This run uses the ASAP7 PDK with modified .lib files. The gates' delay, capacitance and power values were changed, so the results differ from those of the original ASAP7. The other PDK files (.lef, .gds, wire RC) are unchanged.

## src/rtl/vend_ctrl.sv

```systemverilog
// Vending controller: IDLE/SELECT/COLLECT/VEND/CHANGE FSM, dispense 1 cycle and change 2 cycles after the paying coin.
// No backpressure; `define VEND_STOCK_EN adds per-slot stock counters and sold_out, otherwise stock is unlimited.
module vend_ctrl #(
  parameter int N_ITEMS = 4,
  parameter int MW = 8,
  parameter int SW = 4,
  localparam int IW = $clog2(N_ITEMS)
) (
  input  logic          clk,
  input  logic          reset_n,
  input  logic          cfg_we_i,
  input  logic [IW-1:0] cfg_idx_i,
  input  logic [MW-1:0] cfg_price_i,
  input  logic [SW-1:0] cfg_stock_i,
  input  logic          start_i,
  input  logic          item_valid_i,
  input  logic [IW-1:0] item_sel_i,
  input  logic          coin_valid_i,
  input  logic [MW-1:0] coin_val_i,
  input  logic          cancel_i,
  output logic [2:0]    state_o,
  output logic [MW-1:0] credit_o,
  output logic          dispense_o,
  output logic [IW-1:0] dispense_item_o,
  output logic          change_valid_o,
  output logic [MW-1:0] change_amt_o,
  output logic          sold_out_o
);

  localparam logic [2:0] S_IDLE    = 3'd0;
  localparam logic [2:0] S_SELECT  = 3'd1;
  localparam logic [2:0] S_COLLECT = 3'd2;
  localparam logic [2:0] S_VEND    = 3'd3;
  localparam logic [2:0] S_CHANGE  = 3'd4;

  // One extra bit so N_ITEMS itself is representable when it is a power of two.
  localparam logic [IW:0] N_LIM = (IW+1)'(N_ITEMS);

  logic [2:0]    state_q, state_d;
  logic [MW-1:0] credit_q, credit_d;
  logic [IW-1:0] item_q, item_d;
  logic [MW-1:0] price_q [N_ITEMS];

  logic          cfg_in_range;
  logic          cfg_wr;
  logic          sel_in_range;
  logic          sel_ok;
  logic          sel_take;
  logic [MW-1:0] item_price;
  logic [MW:0]   coin_sum;
  logic          coin_sat;
  logic [MW-1:0] credit_post;

  assign cfg_in_range = ({1'b0, cfg_idx_i} < N_LIM);
  assign sel_in_range = ({1'b0, item_sel_i} < N_LIM);
  assign cfg_wr       = (state_q == S_IDLE) && cfg_we_i && cfg_in_range;
  assign sel_take     = (state_q == S_SELECT) && !cancel_i && item_valid_i && sel_ok;
  assign item_price   = price_q[item_q];

  // Credit after this cycle's coin; the carry out marks a saturated add.
  assign coin_sum    = {1'b0, credit_q} + (coin_valid_i ? {1'b0, coin_val_i} : '0);
  assign coin_sat    = coin_sum[MW];
  assign credit_post = coin_sat ? '1 : coin_sum[MW-1:0];

`ifdef VEND_STOCK_EN
  logic [SW-1:0] stock_q [N_ITEMS];
  logic          sold_out_q;
  logic          sold_out_d;

  assign sel_ok     = sel_in_range && (stock_q[item_sel_i] != '0);
  assign sold_out_d = (state_q == S_SELECT) && !cancel_i && item_valid_i && !sel_ok;
  assign sold_out_o = sold_out_q;

  always_ff @(posedge clk or negedge reset_n) begin
    if (!reset_n) begin
      for (int i = 0; i < N_ITEMS; i++) stock_q[i] <= '0;
      sold_out_q <= 1'b0;
    end else begin
      sold_out_q <= sold_out_d;
      if (cfg_wr) begin
        stock_q[cfg_idx_i] <= cfg_stock_i;
      end else if ((state_q == S_VEND) && (stock_q[item_q] != '0)) begin
        stock_q[item_q] <= stock_q[item_q] - SW'(1);
      end
    end
  end
`else
  logic unused_cfg_stock;

  assign unused_cfg_stock = ^cfg_stock_i;
  assign sel_ok           = sel_in_range;
  assign sold_out_o       = 1'b0;
`endif

  always_ff @(posedge clk or negedge reset_n) begin
    if (!reset_n) begin
      for (int i = 0; i < N_ITEMS; i++) price_q[i] <= '0;
    end else if (cfg_wr) begin
      price_q[cfg_idx_i] <= cfg_price_i;
    end
  end

  always_ff @(posedge clk or negedge reset_n) begin
    if (!reset_n) begin
      state_q <= S_IDLE;
    end else begin
      state_q <= state_d;
    end
  end

  always_comb begin
    state_d = state_q;
    case (state_q)
      S_IDLE:    if (start_i) state_d = S_SELECT;
      S_SELECT: begin
        if (cancel_i)      state_d = S_IDLE;
        else if (sel_take) state_d = S_COLLECT;
      end
      // Reaching the price wins over saturation and cancel.
      S_COLLECT: begin
        if (credit_post >= item_price)  state_d = S_VEND;
        else if (coin_sat || cancel_i)  state_d = S_CHANGE;
      end
      S_VEND:    state_d = S_CHANGE;
      S_CHANGE:  state_d = start_i ? S_SELECT : S_IDLE;
      default:   state_d = S_IDLE;
    endcase
  end

  always_comb begin
    credit_d = credit_q;
    item_d   = item_q;
    case (state_q)
      S_SELECT:  if (sel_take) item_d = item_sel_i;
      S_COLLECT: credit_d = credit_post;
      S_VEND:    credit_d = credit_q - item_price;
      S_CHANGE:  credit_d = '0;
      default:   credit_d = credit_q;
    endcase
  end

  always_ff @(posedge clk or negedge reset_n) begin
    if (!reset_n) begin
      credit_q <= '0;
      item_q   <= '0;
    end else begin
      credit_q <= credit_d;
      item_q   <= item_d;
    end
  end

  always_comb begin
    dispense_o      = 1'b0;
    dispense_item_o = '0;
    change_valid_o  = 1'b0;
    change_amt_o    = '0;
    case (state_q)
      S_VEND: begin
        dispense_o      = 1'b1;
        dispense_item_o = item_q;
      end
      S_CHANGE: begin
        change_valid_o = 1'b1;
        change_amt_o   = credit_q;
      end
      default: dispense_o = 1'b0;
    endcase
  end

  assign state_o  = state_q;
  assign credit_o = credit_q;

endmodule

```

## config.mk

```make
export PLATFORM = asap7
export DESIGN_NAME = vend_ctrl
export DESIGN_NICKNAME = d
export VERILOG_FILES = /design/src/rtl/vend_ctrl.sv
export SDC_FILE = /design/constraint.sdc
export NUM_CORES = 1
export LEC_CHECK = 0
export ABC_CLOCK_PERIOD_IN_PS = 836
export BUFFER_PORTS_ARGS = -buffer_cell BUFx2_ASAP7_75t_R
export CAP_MARGIN = 20
export CORE_MARGIN = 1
export CORE_UTILIZATION = 50
export CORNER = TC
export DETAILED_ROUTE_END_ITERATION = 16
export PLACE_DENSITY = 0.77
export SLEW_MARGIN = 20
export SYNTH_ARGS = -nofsm -noshare
export SYNTH_HDL_FRONTEND = slang
export SYNTH_SLANG_ARGS = --single-unit
export TC_NLDM_LIB_FILES = /design/modified/asap7sc7p5t_AO_RVT_TT_nldm_211120.lib /design/modified/asap7sc7p5t_INVBUF_RVT_TT_nldm_220122.lib /design/modified/asap7sc7p5t_OA_RVT_TT_nldm_211120.lib /design/modified/asap7sc7p5t_SIMPLE_RVT_TT_nldm_211120.lib /design/modified/asap7sc7p5t_SEQ_RVT_TT_nldm_220123.lib
```

## constraint.sdc

```tcl
# times in ps, capacitances in fF
create_clock -name clk -period 836 [get_ports clk]
set_clock_uncertainty 5 [all_clocks]
set_input_delay 125.4 -clock clk [delete_from_list [all_inputs] [get_ports clk]]
set_output_delay 125.4 -clock clk [all_outputs]
set_load 5 [all_outputs]
```

## asap7_excerpts/config.mk

```make
# Excerpt of asap7/config.mk
# The design's config.mk overrides what is set with ?=.
export DONT_USE_CELLS          = *x1p*_ASAP7* *xp*_ASAP7*
export DONT_USE_CELLS          += SDF* ICG*
export IO_PLACER_H             ?= M4
export IO_PLACER_V             ?= M5
export PLACE_DENSITY ?= 0.60
export MIN_ROUTING_LAYER       ?= M2
export MIN_CLK_ROUTING_LAYER   ?= M4
export MAX_ROUTING_LAYER       ?= M7
```

## asap7_excerpts/tech.lef

```lef
# Excerpt of asap7/lef/asap7_tech_1x_201209.lef
LAYER M2
  TYPE ROUTING ;
  DIRECTION HORIZONTAL ;
  WIDTH 0.018 ;
  PITCH 0.045 0.036 ;
END M2
LAYER M3
  TYPE ROUTING ;
  DIRECTION VERTICAL ;
  PITCH 0.036 ;
  WIDTH 0.018 ;
END M3
LAYER M4
  TYPE ROUTING ;
  DIRECTION HORIZONTAL ;
  PITCH 0.048 ;
  WIDTH 0.024 ;
END M4
LAYER M5
  TYPE ROUTING ;
  DIRECTION VERTICAL ;
  PITCH 0.048 ;
  WIDTH 0.024 ;
END M5
LAYER M6
  TYPE ROUTING ;
  DIRECTION HORIZONTAL ;
  PITCH 0.064 ;
  WIDTH 0.032 ;
END M6
LAYER M7
  TYPE ROUTING ;
  DIRECTION VERTICAL ;
  PITCH 0.064 ;
  WIDTH 0.032 ;
  TYPE ROUTING ;
  DIRECTION VERTICAL ;
END M7
# Excerpt of asap7/lef/asap7sc7p5t_28_R_1x_220121a.lef
SITE asap7sc7p5t
  CLASS CORE ;
  SIZE 0.054 BY 0.270 ;
END asap7sc7p5t
```

## asap7_excerpts/setRC.tcl

```tcl
# Excerpt of asap7/setRC.tcl
# kohm/um and fF/um, for estimates until the routed wires are extracted.
set_layer_rc -layer M2 -resistance 4.62311E-02 -capacitance 1.84542E-01
set_layer_rc -layer M3 -resistance 3.63251E-02 -capacitance 1.53955E-01
set_layer_rc -layer M4 -resistance 2.03083E-02 -capacitance 1.89434E-01
set_layer_rc -layer M5 -resistance 1.93005E-02 -capacitance 1.71593E-01
set_layer_rc -layer M6 -resistance 1.18619E-02 -capacitance 1.76146E-01
set_layer_rc -layer M7 -resistance 1.25311E-02 -capacitance 1.47030E-01
set_wire_rc -signal -resistance 3.23151E-02 -capacitance 1.73323E-01
set_wire_rc -clock -resistance 5.13971E-02 -capacitance 1.44549E-01
```

## asap7_excerpts/modified/cells.lib

```liberty
/* Modified .lib (not the original ASAP7 values) */
/* An excerpt, not the whole library; the values are the modified ones that the flow read. Cells:
   for some kinds of gate, the type with the most total area after synthesis (run 1). It also covers
   part of the worst setup path after layout (run 1). Some of that path's arcs have their delay
   table, with only the index points near the path's slews and loads. Of an arc's conditions, only
   those that set its delay on the path are kept. The other tables are samples, cut to their first
   index points. Units and nominal conditions, the same in each file, are given once. Other cells,
   attributes and tables are omitted. */
/* /design/modified/asap7sc7p5t_AO_RVT_TT_nldm_211120.lib (modified) */
library (asap7sc7p5t_AO_RVT_TT_nldm_211120) {
  delay_model : table_lookup;
  capacitive_load_unit (1,ff);
  leakage_power_unit : "1pW";
  time_unit : "1ps";
  voltage_unit : "1V";
  input_threshold_pct_fall : 50;
  input_threshold_pct_rise : 50;
  nom_voltage : 0.7;
  output_threshold_pct_fall : 50;
  output_threshold_pct_rise : 50;
  slew_lower_threshold_pct_fall : 10;
  slew_lower_threshold_pct_rise : 10;
  slew_upper_threshold_pct_fall : 90;
  slew_upper_threshold_pct_rise : 90;
  lu_table_template (delay_template_7x7_x1) {
    variable_1 : input_net_transition;
    variable_2 : total_output_net_capacitance;
  }
  power_lut_template (power_template_7x7_x1) {
    variable_1 : input_transition_time;
    variable_2 : total_output_net_capacitance;
  }
  cell (AO21x1_ASAP7_75t_R) {
    area : 0.08748;
    leakage_power () {
      value : 70.3731;
    }
    pin (Y) {
      direction : output;
      function : "(A1 * A2) + (B)";
      internal_power () {
        related_pin : "B";
        when : "(!A1 * !A2)";
        rise_power (power_template_7x7_x1) {
          index_1 ("5, 10, 20");
          index_2 ("0.72, 1.44, 2.88");
          values ( \
            "0.195069, 0.202893, 0.209299", \
            "0.18704, 0.194422, 0.201064", \
            "0.179173, 0.185395, 0.193776" \
          );
        }
      }
    }
    pin (A1) {
      direction : input;
      capacitance : 0.583826;
      rise_capacitance : 0.583826;
      fall_capacitance : 0.574853;
    }
    pin (A2) {
      direction : input;
      capacitance : 0.598521;
      rise_capacitance : 0.598521;
      fall_capacitance : 0.59809;
    }
    pin (B) {
      direction : input;
      capacitance : 0.599274;
      rise_capacitance : 0.592735;
      fall_capacitance : 0.599274;
    }
  }
  cell (AO32x1_ASAP7_75t_R) {
    area : 0.11664;
    pin (Y) {
      direction : output;
      function : "(A1 * A2 * A3) + (B1 * B2)";
      timing () {
        related_pin : "A1";
        timing_sense : positive_unate;
        timing_type : combinational;
        when : "(A2 * A3 * B1 * !B2)";
        cell_fall (delay_template_7x7_x1) {
          index_1 ("10, 20");
          index_2 ("1.44, 2.88");
          values ( \
            "47.5748, 56.1971", \
            "51.2857, 59.8999" \
          );
        }
      }
    }
    pin (A1) {
      direction : input;
      capacitance : 0.527519;
      rise_capacitance : 0.523437;
      fall_capacitance : 0.527519;
    }
    pin (A2) {
      direction : input;
      capacitance : 0.437716;
      rise_capacitance : 0.437716;
      fall_capacitance : 0.433841;
    }
    pin (A3) {
      direction : input;
      capacitance : 0.488593;
      rise_capacitance : 0.488593;
      fall_capacitance : 0.484104;
    }
    pin (B1) {
      direction : input;
      capacitance : 0.465204;
      rise_capacitance : 0.465204;
      fall_capacitance : 0.465189;
    }
    pin (B2) {
      direction : input;
      capacitance : 0.42119;
      rise_capacitance : 0.42119;
      fall_capacitance : 0.415248;
    }
  }
}
/* /design/modified/asap7sc7p5t_INVBUF_RVT_TT_nldm_220122.lib (modified) */
library (asap7sc7p5t_INVBUF_RVT_TT_nldm_211120) {
  lu_table_template (delay_template_7x7_x1) {
    variable_1 : input_net_transition;
    variable_2 : total_output_net_capacitance;
  }
  cell (BUFx2_ASAP7_75t_R) {
    area : 0.0729;
    leakage_power () {
      value : 64.1202;
    }
    pin (Y) {
      direction : output;
      function : "A";
      timing () {
        related_pin : "A";
        timing_sense : positive_unate;
        timing_type : combinational;
        cell_rise (delay_template_7x7_x1) {
          index_1 ("5, 10");
          index_2 ("1.44, 2.88, 5.76");
          values ( \
            "15.5966, 18.6502, 24.1528", \
            "17.2338, 20.2232, 25.8266" \
          );
        }
      }
    }
    pin (A) {
      direction : input;
      capacitance : 0.470166;
      rise_capacitance : 0.470166;
      fall_capacitance : 0.470122;
    }
  }
  cell (INVx1_ASAP7_75t_R) {
    area : 0.04374;
    leakage_power () {
      value : 31.2069;
    }
    pin (Y) {
      direction : output;
      function : "!A";
      timing () {
        related_pin : "A";
        timing_sense : negative_unate;
        timing_type : combinational;
        cell_rise (delay_template_7x7_x1) {
          index_1 ("20, 40, 80");
          index_2 ("0.72, 1.44, 2.88, 5.76");
          values ( \
            "16.1145, 21.2234, 29.4188, 45.1159", \
            "21.809, 28.7711, 39.2482, 55.547", \
            "29.3065, 39.0914, 53.8496, 75.5042" \
          );
        }
      }
    }
    pin (A) {
      direction : input;
      capacitance : 0.477345;
      rise_capacitance : 0.477345;
      fall_capacitance : 0.477128;
    }
  }
}
/* /design/modified/asap7sc7p5t_OA_RVT_TT_nldm_211120.lib (modified) */
library (asap7sc7p5t_OA_RVT_TT_nldm_211120) {
  lu_table_template (delay_template_7x7_x1) {
    variable_1 : input_net_transition;
    variable_2 : total_output_net_capacitance;
  }
  cell (OA211x2_ASAP7_75t_R) {
    area : 0.11664;
    leakage_power () {
      value : 85.5608;
    }
    pin (Y) {
      direction : output;
      function : "(A1 * B * C) + (A2 * B * C)";
    }
    pin (A1) {
      direction : input;
      capacitance : 0.449045;
      rise_capacitance : 0.444473;
      fall_capacitance : 0.449045;
    }
    pin (A2) {
      direction : input;
      capacitance : 0.475555;
      rise_capacitance : 0.475319;
      fall_capacitance : 0.475555;
    }
    pin (B) {
      direction : input;
      capacitance : 0.362307;
      rise_capacitance : 0.362307;
      fall_capacitance : 0.356545;
    }
    pin (C) {
      direction : input;
      capacitance : 0.372098;
      rise_capacitance : 0.372098;
      fall_capacitance : 0.364188;
    }
  }
  cell (OAI22x1_ASAP7_75t_R) {
    area : 0.1458;
    pin (Y) {
      direction : output;
      function : "(!A1 * !A2) + (!B1 * !B2)";
      timing () {
        related_pin : "A2";
        timing_sense : negative_unate;
        timing_type : combinational;
        when : "(!A1 * B1 * !B2)";
        cell_fall (delay_template_7x7_x1) {
          index_1 ("40, 80");
          index_2 ("0.72, 1.44, 2.88, 5.76");
          values ( \
            "16.9073, 20.2043, 25.6812, 34.6722", \
            "21.6437, 26.0661, 33.6284, 45.3695" \
          );
        }
      }
    }
    pin (A1) {
      direction : input;
      capacitance : 0.984648;
      rise_capacitance : 0.969882;
      fall_capacitance : 0.984648;
    }
    pin (A2) {
      direction : input;
      capacitance : 1.11154;
      rise_capacitance : 1.11154;
      fall_capacitance : 1.10979;
    }
    pin (B1) {
      direction : input;
      capacitance : 0.900448;
      rise_capacitance : 0.898903;
      fall_capacitance : 0.900448;
    }
    pin (B2) {
      direction : input;
      capacitance : 1.03205;
      rise_capacitance : 1.03205;
      fall_capacitance : 1.0178;
    }
  }
}
/* /design/modified/asap7sc7p5t_SIMPLE_RVT_TT_nldm_211120.lib (modified) */
library (asap7sc7p5t_SIMPLE_RVT_TT_nldm_211120) {
  lu_table_template (delay_template_7x7_x1) {
    variable_1 : input_net_transition;
    variable_2 : total_output_net_capacitance;
  }
  power_lut_template (power_template_7x7_x1) {
    variable_1 : input_transition_time;
    variable_2 : total_output_net_capacitance;
  }
  cell (AND2x2_ASAP7_75t_R) {
    area : 0.08748;
    leakage_power () {
      value : 121.327;
    }
    pin (Y) {
      direction : output;
      function : "(A * B)";
    }
    pin (A) {
      direction : input;
      capacitance : 0.439827;
      rise_capacitance : 0.439827;
      fall_capacitance : 0.427794;
    }
    pin (B) {
      direction : input;
      capacitance : 0.478953;
      rise_capacitance : 0.478683;
      fall_capacitance : 0.478953;
    }
  }
  cell (AND3x1_ASAP7_75t_R) {
    area : 0.08748;
    pin (Y) {
      direction : output;
      function : "(A * B * C)";
      timing () {
        related_pin : "A";
        timing_sense : positive_unate;
        timing_type : combinational;
        cell_rise (delay_template_7x7_x1) {
          index_1 ("40, 80");
          index_2 ("0.72, 1.44");
          values ( \
            "40.8382, 45.8955", \
            "49.5356, 54.6031" \
          );
        }
      }
    }
    pin (A) {
      direction : input;
      capacitance : 0.536677;
      rise_capacitance : 0.536083;
      fall_capacitance : 0.536677;
    }
    pin (B) {
      direction : input;
      capacitance : 0.503244;
      rise_capacitance : 0.503244;
      fall_capacitance : 0.492402;
    }
    pin (C) {
      direction : input;
      capacitance : 0.502584;
      rise_capacitance : 0.502584;
      fall_capacitance : 0.490742;
    }
  }
  cell (FAx1_ASAP7_75t_R) {
    area : 0.20412;
    leakage_power () {
      value : 89.1194;
    }
    pin (CON) {
      direction : output;
      function : "(!A * !B) + (!A * !CI) + (!B * !CI)";
      timing () {
        related_pin : "CI";
        timing_sense : negative_unate;
        timing_type : combinational;
        when : "(A * !B)";
        cell_fall (delay_template_7x7_x1) {
          index_1 ("20, 40, 80");
          index_2 ("2.88, 5.76");
          values ( \
            "29.1549, 44.382", \
            "35.1107, 50.5215", \
            "46.0493, 63.0953" \
          );
        }
      }
    }
    pin (SN) {
      direction : output;
      function : "(A * B * !CI) + (A * !B * CI) + (!A * B * CI) + (!A * !B * !CI)";
    }
    pin (A) {
      direction : input;
      capacitance : 1.47984;
      rise_capacitance : 1.47686;
      fall_capacitance : 1.47984;
    }
    pin (B) {
      direction : input;
      capacitance : 1.61734;
      rise_capacitance : 1.61665;
      fall_capacitance : 1.61734;
    }
    pin (CI) {
      direction : input;
      capacitance : 1.21051;
      rise_capacitance : 1.20876;
      fall_capacitance : 1.21051;
    }
  }
  cell (NAND2x1_ASAP7_75t_R) {
    area : 0.08748;
    leakage_power () {
      value : 73.9008;
    }
    pin (Y) {
      direction : output;
      function : "(!A) + (!B)";
      timing () {
        related_pin : "A";
        timing_sense : negative_unate;
        timing_type : combinational;
        cell_rise (delay_template_7x7_x1) {
          index_1 ("5, 10");
          index_2 ("0.72, 1.44");
          values ( \
            "11.6224, 14.9423", \
            "13.5436, 16.9725" \
          );
        }
      }
    }
    pin (A) {
      direction : input;
      capacitance : 0.782245;
      rise_capacitance : 0.782245;
      fall_capacitance : 0.753637;
    }
    pin (B) {
      direction : input;
      capacitance : 0.782361;
      rise_capacitance : 0.781186;
      fall_capacitance : 0.782361;
    }
  }
  cell (NOR2x1_ASAP7_75t_R) {
    area : 0.08748;
    leakage_power () {
      value : 60.7265;
    }
    pin (Y) {
      direction : output;
      function : "(!A * !B)";
      timing () {
        related_pin : "A";
        timing_sense : negative_unate;
        timing_type : combinational;
        cell_rise (delay_template_7x7_x1) {
          index_1 ("5, 10, 20");
          index_2 ("0.72, 1.44");
          values ( \
            "10.1608, 13.2324", \
            "11.8069, 14.9027", \
            "14.4205, 17.8654" \
          );
        }
      }
      internal_power () {
        related_pin : "B";
        rise_power (power_template_7x7_x1) {
          index_1 ("5, 10, 20");
          index_2 ("0.72, 1.44");
          values ( \
            "0.291944, 0.297665", \
            "0.282688, 0.291492", \
            "0.276333, 0.281024" \
          );
        }
      }
    }
    pin (A) {
      direction : input;
      capacitance : 0.791074;
      rise_capacitance : 0.761357;
      fall_capacitance : 0.791074;
    }
    pin (B) {
      direction : input;
      capacitance : 0.803572;
      rise_capacitance : 0.803572;
      fall_capacitance : 0.801621;
    }
  }
  cell (OR2x2_ASAP7_75t_R) {
    area : 0.08748;
    leakage_power () {
      value : 96.119;
    }
    pin (Y) {
      direction : output;
      function : "(A) + (B)";
      timing () {
        related_pin : "A";
        timing_sense : positive_unate;
        timing_type : combinational;
        cell_rise (delay_template_7x7_x1) {
          index_1 ("5, 10");
          index_2 ("1.44, 2.88, 5.76");
          values ( \
            "18.1294, 21.4352, 27.3488", \
            "19.858, 23.1794, 29.0957" \
          );
        }
      }
    }
    pin (A) {
      direction : input;
      capacitance : 0.567523;
      rise_capacitance : 0.554913;
      fall_capacitance : 0.567523;
    }
    pin (B) {
      direction : input;
      capacitance : 0.583256;
      rise_capacitance : 0.583256;
      fall_capacitance : 0.581906;
    }
  }
  cell (TIEHIx1_ASAP7_75t_R) {
    area : 0.04374;
    leakage_power () {
      value : 0.438416;
    }
    pin (H) {
      direction : output;
      function : "1";
    }
  }
  cell (XNOR2x2_ASAP7_75t_R) {
    area : 0.16038;
    leakage_power () {
      value : 96.9802;
    }
    pin (Y) {
      direction : output;
      function : "(A * B) + (!A * !B)";
      timing () {
        related_pin : "A";
        timing_sense : positive_unate;
        timing_type : combinational;
        when : "B";
        cell_rise (delay_template_7x7_x1) {
          index_1 ("5, 10, 20");
          index_2 ("1.44, 2.88");
          values ( \
            "20.5566, 24.0258", \
            "21.6404, 25.1092", \
            "23.7508, 27.2081" \
          );
        }
      }
    }
    pin (A) {
      direction : input;
      capacitance : 1.00183;
      rise_capacitance : 0.997445;
      fall_capacitance : 1.00183;
    }
    pin (B) {
      direction : input;
      capacitance : 0.968558;
      rise_capacitance : 0.968558;
      fall_capacitance : 0.860843;
    }
  }
}
/* /design/modified/asap7sc7p5t_SEQ_RVT_TT_nldm_220123.lib (modified) */
library (asap7sc7p5t_SEQ_RVT_TT_nldm_220123) {
  lu_table_template (delay_template_7x7) {
    variable_1 : input_net_transition;
    variable_2 : total_output_net_capacitance;
  }
  power_lut_template (passive_power_template_7x1) {
    variable_1 : input_transition_time;
  }
  cell (DFFASRHQNx1_ASAP7_75t_R) {
    area : 0.37908;
    leakage_power () {
      value : 210.645;
    }
    pin (QN) {
      direction : output;
      function : "IQN";
      timing () {
        related_pin : "CLK";
        timing_sense : non_unate;
        timing_type : rising_edge;
        cell_fall (delay_template_7x7) {
          index_1 ("40, 80");
          index_2 ("2.88, 5.76");
          values ( \
            "96.6876, 113.348", \
            "106.881, 123.546" \
          );
        }
      }
    }
    pin (CLK) {
      direction : input;
      capacitance : 0.518447;
      rise_capacitance : 0.518447;
      fall_capacitance : 0.516428;
      internal_power () {
        when : "(!D * !RESETN * !SETN * !QN)";
        rise_power (passive_power_template_7x1) {
          index_1 ("5, 10");
          values ( \
            "0.371149, 0.36711" \
          );
        }
      }
    }
    pin (D) {
      direction : input;
      capacitance : 0.62908;
      rise_capacitance : 0.62908;
      fall_capacitance : 0.625806;
    }
    pin (RESETN) {
      direction : input;
      capacitance : 0.828565;
      rise_capacitance : 0.828565;
      fall_capacitance : 0.825803;
    }
    pin (SETN) {
      direction : input;
      capacitance : 1.20898;
      rise_capacitance : 1.20651;
      fall_capacitance : 1.20898;
    }
    ff (IQN,IQNN) {
      clear : "!SETN";
      clocked_on : "CLK";
      next_state : "!D";
      preset : "!RESETN";
    }
  }
}
```

The following results are with the modified .lib, not the original.
[After elaboration in Yosys (flattened, before gate mapping)]
Index checks and enable logic that the tools add are counted.
Word-level totals
  logic and storage cells: 52
  input port bits: 31
  output and inout bits: 24
  register bits: 45
Operators by class
  $lt $le $gt $ge: 4
  bitwise gates (word level): 2
  equal/unequal tests: 7
  reduce and logical (&&, ||, !) cells: 10
  add/sub/neg operators: 2
  mux-type cells: 20
Operators by type and width (count)
  8-bit 2-to-1 mux: 6
  32-bit bitwise mux: 1
  8-bit one-hot mux with 3 select lines: 1
  8-bit binary-select mux with 2-bit select: 1
  8-bit demux with 2-bit select: 1
  3-bit 2-to-1 mux: 5
  3-bit one-hot mux with 5 select lines: 1
  8-bit by 8-bit adder with 9-bit output: 1
  8-bit >= comparator: 1
  8-bit subtractor: 1
  3-bit by 2-bit == test with 1-bit output, second input constant: 2
  3-bit >= comparator, second input constant: 2
  2-bit inverter with 3-bit output: 2
  1-bit logical AND: 4
  3-bit by 1-bit == test with 1-bit output, second input constant: 1
  3-bit == test, second input constant: 1
  3-bit logical NOT: 1
  3-bit by 1-bit < comparator with 1-bit output, second input constant: 1
  1-bit 2-to-1 mux: 3
  3-bit by 2-bit inequality test with 1-bit output, second input constant: 1
  3-bit inequality test, second input constant: 1
  3-bit AND reduction: 1
  3-bit nonzero test: 1
  2-bit 2-to-1 mux: 1
  4 further kinds: 4

[Logic depth before layout (Yosys ltp)]
Gate-level depths: netlist (run 1).
  word-level depth: 7
  depth in mapped cells: 21
  gate-level depth less buffers: 19

[Worst setup path before layout (run 1)]
No wires, ideal clock.
  path kind: input to register
  from: input port coin_valid_i
  to: register state_q[1] (netlist: state_o[1])
  arrival: 689.0 ps
  path buffers: 2
  slack: 131.6 ps
  library setup time: 10.4 ps
  cell stages on the path: 15
  data required time: 820.6 ps
  cells stage by stage: BUFx2 BUFx2 AND2x2 FAx1 FAx1 AND2x2 MAJx2 AO32x1 MAJx2 AOI211x1 XNOR2x2 OA31x2 AO32x1 AO221x1 AO21x2
On the way
  longest elaborated chain between the ends: 6
  elaborated cells on any way between the ends: 9
  those cells by class: 1 x add/sub; 1 x order compare; 1 x eq/ne; 4 x mux; 2 x reduce/logical
Ends and longest elaborated chain
  start, declared: RTL line 18  | input logic coin_valid_i,
  8-bit 2-to-1 mux (*): RTL line 61  | assign coin_sum = {1'b0, credit_q} + (coin_valid_i ? {1'b0, coin_val_i} : '0);
  8-bit by 8-bit adder with 9-bit output (*): RTL line 61
  8-bit 2-to-1 mux: RTL line 63  | assign credit_post = coin_sat ? '1 : coin_sum[MW-1:0];
  8-bit >= comparator: RTL line 121  | if (credit_post >= item_price) state_d = S_VEND;
  3-bit 2-to-1 mux / 3-bit inequality test (equally long branches)
  3-bit one-hot mux with 5 select lines / 3-bit AND reduction (equally long branches)
  end signal, assigned: RTL line 107  | state_q <= state_d;
  end, declared: RTL line 39  | logic [2:0] state_q, state_d;
Mark *: on every way between the ends. The rest lies on a longest branch, timed or not.
A chain may end at the register's enable or synchronous reset.

[Final worst setup path (run 1)]
  from: register credit_q[0] (netlist: credit_o[0])
  to: register state_q[2] (netlist: state_o[2])
On the way
  longest elaborated chain between the ends: 5
  elaborated cells on any way between the ends: 8
  those cells by class: 1 x add/sub; 1 x order compare; 1 x eq/ne; 3 x mux; 2 x reduce/logical
Ends and longest elaborated chain
  start, declared: RTL line 40  | logic [MW-1:0] credit_q, credit_d;
  start signal, assigned: RTL line 147  | credit_q <= credit_d;
  8-bit by 8-bit adder with 9-bit output (*): RTL line 61
  8-bit 2-to-1 mux: RTL line 63
  8-bit >= comparator: RTL line 121
  3-bit 2-to-1 mux / 3-bit inequality test (equally long branches)
  3-bit one-hot mux with 5 select lines / 3-bit AND reduction (equally long branches)
Marks and branches as above.

[The excerpt's cells in the synthesized netlist (run 1)]
Cells by type
  DFFASRHQNx1: count 45, area 17.059 sq um
  AO21x1: count 56, area 4.899 sq um
  NOR2x1: count 54, area 4.724 sq um
  OA211x2: count 19, area 2.216 sq um
  NAND2x1: count 24, area 2.100 sq um
  INVx1: count 46, area 2.012 sq um
  XNOR2x2: count 11, area 1.764 sq um
  FAx1: count 8, area 1.633 sq um
  AND2x2: count 18, area 1.575 sq um
  BUFx2: count 20, area 1.458 sq um
  AND3x1: count 11, area 0.962 sq um
  AO32x1: count 8, area 0.933 sq um
  OR2x2: count 5, area 0.437 sq um
  OAI22x1: count 1, area 0.146 sq um
  TIEHIx1: count 1, area 0.044 sq um
  other types (24): count 61, area 7.028 sq um
  total: count 388, area 48.989 sq um

[Worst setup path after layout (run 1), arc by arc]
Loads are pin plus wire capacitance. Wire resistance can move a delay away from a plain table lookup.
Start of the path
  path kind: register to register
  clock arrival at the launching flip-flop: 51.4 ps
Arcs
  DFFASRHQNx1: timing arc CLK -> QN, edges rise -> fall, wire delay to the input 0.0 ps, input transition 42.2 ps, load 3.52 fF, cell delay 100.8 ps
  INVx1: timing arc A -> Y, edges fall -> rise, wire delay to the input 0.4 ps, input transition 53.7 ps, load 3.30 fF, cell delay 46.7 ps
  AND3x1: timing arc A -> Y, edges rise -> rise, wire delay to the input 0.5 ps, input transition 57.6 ps, load 1.25 fF, cell delay 48.4 ps
  FAx1: timing arc CI -> CON, edges rise -> fall, wire delay to the input 0.1 ps, input transition 24.1 ps, load 3.73 fF, cell delay 34.7 ps
  INVx1: timing arc A -> Y, edges fall -> rise, wire delay to the input 0.3 ps, input transition 57.2 ps, load 1.83 fF, cell delay 36.5 ps
  AND4x1: timing arc D -> Y, edges rise -> rise, wire delay to the input 0.1 ps, input transition 42.9 ps, load 0.68 fF, cell delay 45.8 ps
  AO21x1: timing arc B -> Y, edges rise -> rise, wire delay to the input 0.1 ps, input transition 19.8 ps, load 2.49 fF, cell delay 39.1 ps
  OAI22x1: timing arc A2 -> Y, edges rise -> fall, wire delay to the input 0.2 ps, input transition 40.2 ps, load 1.91 fF, cell delay 22.0 ps
  AO21x1: timing arc A1 -> Y, edges fall -> fall, wire delay to the input 0.1 ps, input transition 24.5 ps, load 6.45 fF, cell delay 69.2 ps
  AO21x1: timing arc A1 -> Y, edges fall -> fall, wire delay to the input 1.0 ps, input transition 76.1 ps, load 1.91 fF, cell delay 63.3 ps
  OA211x2: timing arc C -> Y, edges fall -> fall, wire delay to the input 0.1 ps, input transition 29.4 ps, load 0.68 fF, cell delay 43.1 ps
  AO32x1: timing arc A1 -> Y, edges fall -> fall, wire delay to the input 0.1 ps, input transition 12.7 ps, load 1.55 fF, cell delay 49.2 ps
  AO221x1: timing arc C -> Y, edges fall -> fall, wire delay to the input 0.1 ps, input transition 26.6 ps, load 1.85 fF, cell delay 60.6 ps
  AOI21x1: timing arc A2 -> Y, edges fall -> rise, wire delay to the input 0.1 ps, input transition 32.0 ps, load 0.80 fF, cell delay 25.2 ps
End of the path
  arrival: 739.3 ps
  data required time: 859.6 ps
  slack: 120.3 ps

The following results are with the modified .lib, not the original.
==> reports/qor.yml, run 1 <==
drt:
  wl_per_cell_um: 1.71
  wl_um: 924
  drc: 0
  route.m3.wl_um: 483
  wl_m4_um: 99
  via_per_inst: 6.52
  via_count: 3522
  drt-initial-drc-count: 70
  drtPass1Iterations: 4
  antenna_left: 0
  wl_m2_um: 316
sta:
  final_hold_viol_count: 0
  slew_headroom: 0.343
  fin_crit_ps: 716
  tns_ps: 0
  fin_crit_sh: 0.856
  setup_viol: 0
  fmax_ghz: 1.40
  rsz0062_at_grt: "false"
  tightest_slew_ps: 210
  maxSlewViolCount: 0
power:
  max-vdd-ir-drop_mv: 4.22
  leakage_nw: 22.3
  powerDensity_nw_per_um2: 12000
  p_total_mw: 0.671
floorplanning:
  die_width_um: 11.9
  row_count: 36
  core-area_sq_um: 95.5
  ios: 55
  die_area_sq_um: 142
  die_height_um: 11.9
  start_util: 0.513
clock_tree:
  insertion_delay_ps: 53
  htree_levels: 2
  clock-sinks: 45
  postCtsHoldBufs: 0
  cts_setup_buffers: 0
  cts.clk_slew.worst_paths_ps: 43
  cts_buffers: 5
  clock-root-buffer: "BUFx2"
  cts_tree: "built"
  cts_resized: 0
  clock_path_buffers: 2
yosys:
  syn_area_sq_um: 49.0
  ys.flop_type: "DFFASRHQNx1"
  avgSynthCellArea_sq_um: 0.126
  yosysTopAreaCellShare: 0.348
  synth.area.top_cells: "DFFASRHQNx1 35%, AO21x1 10%, NOR2x1 9.6%"
  seq_area_frac_synth: 0.348
  yosys.area.top_type: "DFFASRHQNx1"
  ys_warn_count: 1
  ys_seq_elements: 45
  synthArstFlopShare: 1.00
  synth.distinct_cells: 39
  netlist_instances: 388
place:
  gp_congestion: 0.554
  hpwl_um: 711
  port_buffers: 49
global_routing:
  grt_first_pass_wirelength_mm: 1.53
  grt_start_max_net_pins: 46
  grt_use_total: 0.0839
  overflow: 0
  grt_pass1_vias: 3430
cells_and_area:
  fillers: 518
  multi_input_area_sq_um: 27.6
  syn_to_final_growth_pct: 14.1
  layout-drive-gt1-share: 0.293
  antenna_cells: 0
  ff_latch_area_sq_um: 17.1
  nNetsFinal: 506
critical_path:
  startpoint_type: "flop"
  crit_top_cell: "AO21x1"
  slowest_stage: "DFFASRHQNx1"
  worstReg2RegEnd: "state_o[2]"
  endpoint_kind: "flop"
  r2r_cells: 13
  cp_cell_sequence: "INVx1, AND3x1, FAx1, INVx1, AND4x1, AO21x1, OAI22x1, AO21x1, AO21x1, OA211x2, AO32x1, AO221x1, AOI21x1"
  slowest_delay_ps: 101
  critPathMaxFanout: 8
  r2r-start: "credit_o[0]"
  worstSetupPathType: "flop to flop"
  worstPathRequired_ps: 860
  r2r_slack_ps: 120
  worstPathArrival_ps: 739
flow_run:
  maxCapViolations: 0
hold_path:
  hp-class: "input pin to asynchronous set/reset pin"
run_status:
  status: "completed"
-- placed cells by master, fill, tap and decap left out, types with 7 or more instances in the layout --
master       synthesis  routed
NOR2x1              54      54
AO32x1               8       8
AND3x1              11      11
AO21x1              56      56
AND2x2              18      18
NAND2x1             24      24
OA21x2               7       7
DFFASRHQNx1         45      45
BUFx2               20      54
OA211x2             19      19
TIEHIx1              1      45
INVx1               46      46
XNOR2x2             11      11
AOI21x1              7       7
FAx1                 8       8
-- sequential cells by signal, indices dropped and copies added, names as in the netlist --
register	count
credit_o	8
item_q	2
state_o	3
price_q	32
-- critical path, delay by kind of cell, from the launching register on --
family	cells	cell delay (ps)
and+or+nand+nor	2	94
adders and majority gates	1	35
AOI/OAI and AO/OA	8	372
buffers and inverters	2	83
DFF	1	101
-- stage by stage --
stage / instance area [sq um] / hold slack [ps] / instances / setup slack, ps / utilization
floorplan: 50.9 / 88.0 / 432 / 132 / -
global placement: 55.0 / 93.3 / 532 / 107 / 0.575
detailed placement: 55.0 / 93.3 / 532 / 100 / 0.575
CTS: 55.9 / 84.5 / 540 / 123 / 0.585
global route: 55.9 / 82.9 / 540 / 94.4 / 0.585
finish: 55.9 / 81.1 / 540 / 120 / 0.585
-- power by group --
| part | total (mW) | leakage (nW) | internal, mW | switching, mW |
|---|---|---|---|---|
| clock network | 0.0404 | 0.478 | 0.0164 | 0.0240 |
| registers | 0.182 | 5.69 | 0.150 | 0.0321 |
| logic | 0.449 | 16.1 | 0.282 | 0.167 |
-- synthesized netlist by cell type (all sizes together), types with 8 or more instances --
master and count:
AND2 18, AND3 11, AO21 59, AO32 8, BUF 24, DFFASRHQN 45
FA 8, INV 51, NAND2 24, NOR2 54, OA211 19, XNOR2 11
-- layout make-up --
class	instances	share of cell area
Clock inverter	2	0.00782
Timing Repair Buffer	52	0.0686
Clock buffer	6	0.00913
Inverter	51	0.0428
Sequential cell	45	0.305
Tap cell	72	0.0376
Tie cell	46	0.0360
Multi-Input combinational cell	266	0.493
-- how the worst max path moves through the flow --
| stage | startpoint | endpoint | slack [ps] |
|---|---|---|---|
| 6_report | credit_o[0] | state_o[2] | 120 |
| 5_1_grt | credit_o[0] | state_o[2] | 94 |
| 4_1_cts | credit_o[0] | state_o[2] | 123 |
| 3_5_place_dp | coin_valid_i | state_o[1] | 100 |
| 3_3_place_gp | coin_valid_i | state_o[1] | 107 |
| 2_1_floorplan | coin_valid_i | state_o[1] | 132 |
-- kinds of logic (layout without fill, tap and decap cells) --
family,after synthesis,after routing,synth area share
fa+ha+maj,12,12,0.0440
compound gates,117,117,0.252
xor+xnor,12,12,0.0393
simple gates,125,125,0.227
buf+inv,75,111,0.0875
flops,45,45,0.348
other cells,2,46,0.00179
-- per-layer routing --
metal / global-route usage / share of wire / vias to the layer above
M5: 0.0201 / 0.027 / 0
M3: 0.184 / 0.52 / 223
M4: 0.0214 / 0.11 / 30
M2: 0.181 / 0.34 / 1881
M7: 0 / 0 / -
M1: - / - / 1388
M6: 0 / 0 / 0
No activity file was read; power rests on OpenSTA's default activity.
==> run 2, diff against run 1 <==
--- a/config.mk
+++ b/config.mk
@@ -7,12 +7,13 @@
 export LEC_CHECK = 0
 export ABC_CLOCK_PERIOD_IN_PS = 836
 export BUFFER_PORTS_ARGS = -buffer_cell BUFx2_ASAP7_75t_R
-export CAP_MARGIN = 20
+export CAP_MARGIN = 10
 export CORE_MARGIN = 1
 export CORE_UTILIZATION = 50
 export CORNER = TC
 export DETAILED_ROUTE_END_ITERATION = 16
 export PLACE_DENSITY = 0.77
+export RECOVER_POWER = 100
 export SLEW_MARGIN = 20
 export SYNTH_ARGS = -nofsm -noshare
 export SYNTH_HDL_FRONTEND = slang
The following results are with the modified .lib, not the original.
==> run 2 against run 1 <==
  * Worst setup slack is essentially flat
  * Register-to-register slack about the same
  * Utilization shrank 0.18 points
  * Via count is 0.26% lower
  * Combinational power about the same
  * Total power shrank 0.47%
  * First-iteration DRC count up 2.9%
  * Sequential share of layout area up 0.096 points
  * Critical path type unchanged
  * Cell area fell by 0.31%
  * Flip-flop and latch count unchanged
==> reports/qor.yml, run 2 (synthesis results as in run 1) <==
floorplanning:
  die_area_sq_um: 142
  core-area_sq_um: 95.5
  row_count: 36
  ios: 55
  die_width_um: 11.9
  start_util: 0.513
  die_height_um: 11.9
sta:
  fin_crit_sh: 0.856
  tns_ps: 0
  maxSlewViolCount: 0
  rsz0062_at_grt: "false"
  slew_headroom: 0.344
  fmax_ghz: 1.40
  setup_viol: 0
  tightest_slew_ps: 210
  fin_crit_ps: 716
  final_hold_viol_count: 0
global_routing:
  grt_first_pass_wirelength_mm: 1.53
  grt_use_total: 0.0839
  overflow: 0
  grt_start_max_net_pins: 46
  grt_pass1_vias: 3430
critical_path:
  critPathMaxFanout: 8
  r2r_slack_ps: 120
  r2r_cells: 13
  worstReg2RegEnd: "state_o[2]"
  setup.worst_path.start: "credit_o[0]"
  endpoint_kind: "flop"
  worstSetupPathType: "flop to flop"
  endpoint: "state_o[2]"
  r2r-start: "credit_o[0]"
  worstPathArrival_ps: 739
  startpoint_type: "flop"
  worstPathRequired_ps: 860
clock_tree:
  cts_tree: "built"
  clock-sinks: 45
  cts.clk_slew.worst_paths_ps: 43
  postCtsHoldBufs: 0
  insertion_delay_ps: 53
  clock-root-buffer: "BUFx2"
  cts_setup_buffers: 0
  cts_buffers: 5
  cts_resized: 0
  clock_path_buffers: 2
  htree_levels: 2
cells_and_area:
  antenna_cells: 0
  largest_register_ffs: 32
  layout_common_cells: "56 x AO21x1, 56 x BUFx2, 54 x NOR2x1"
  nNetsFinal: 506
  fin_area_sq_um: 55.7
  layout-drive-gt1-share: 0.284
  largest-register: "price_q"
  fillers: 524
  syn_to_final_growth_pct: 13.7
drt:
  route.m3.wl_um: 484
  drtPass1Iterations: 4
  wl_um: 923
  antenna_left: 0
  via_per_inst: 6.51
  wl_m2_um: 315
  via_count: 3513
  drc: 0
  wl_per_cell_um: 1.71
  wl_m4_um: 98
  drt-initial-drc-count: 72
place:
  post_dp_cell_area_sq_um: 55.0
  gp_congestion: 0.554
  hpwl_um: 711
  port_buffers: 49
power:
  max-vdd-ir-drop_mv: 4.22
  leakage_nw: 22.1
  powerDensity_nw_per_um2: 12000
flow_run:
  maxCapViolations: 0
hold_path:
  hp-class: "input pin to asynchronous set/reset pin"
run_status:
  status: "completed"
==> run 2: power by group <==
| group | switching, mW | leakage (nW) | internal [mW] |
|---|---|---|---|
| logic | 0.167 | 15.9 | 0.280 |
| registers | 0.0309 | 5.69 | 0.150 |
| clock network | 0.0240 | 0.478 | 0.0164 |
==> run 2: worst min-delay path by stage <==
stage	from	endpoint	slack, ps	depth (start not counted)
after floorplan	credit_o[1]	credit_o[1]	88	1
after global placement	price_q[4]	price_q[4]	93	2
after detailed placement	price_q[30]	price_q[30]	93	2
after CTS	item_sel_i[1]	item_q[1]	85	2
after global routing	item_sel_i[1]	item_q[1]	83	2
final	reset_n	credit_o[4]	81	1
==> run 2: layer usage <==
metal | track usage | part of all wire | up-vias
M1 | - | - | 1388
M2 | 0.181 | 0.34 | 1872
M3 | 0.184 | 0.52 | 223
M4 | 0.0214 | 0.11 | 30
M5 | 0.0201 | 0.027 | 0
M6 | 0 | 0 | 0
M7 | 0 | 0 | -
==> run 2: cell type report <==
class | instances | area [sq um] | share of cell area
Multi-Input combinational cell | 266 | 27.6 | 0.495
Sequential cell | 45 | 17.1 | 0.306
Timing Repair Buffer | 52 | 3.81 | 0.0683
Inverter | 51 | 2.25 | 0.0403
Tap cell | 72 | 2.10 | 0.0377
Tie cell | 46 | 2.01 | 0.0361
Clock buffer | 6 | 0.510 | 0.00916
Clock inverter | 2 | 0.437 | 0.00785
==> run 2: metrics by stage <==
step	hold slack (ps)	power [mW]	setup WS, ps	cells	utilization
floorplan	88.0	0.597	132	432	-
global placement	93.3	0.629	107	532	0.575
detailed placement	93.3	0.634	100	532	0.575
CTS	84.5	0.672	123	540	0.585
global route	82.9	0.689	95.0	540	0.583
finish	81.1	0.668	120	540	0.583
==> run 2: critical path: stages, from the launching register on <==
cell and delay [ps]:
DFFASRHQNx1 101, INVx1 47, AND3x1 48, FAx1 35, INVx1 37, AND4x1 46
AO21x1 39, OAI22x1 22, AO21x1 69, AO21x1 63, OA211x2 43, AO32x1 49
AO221x1 61, AOI21x1 25
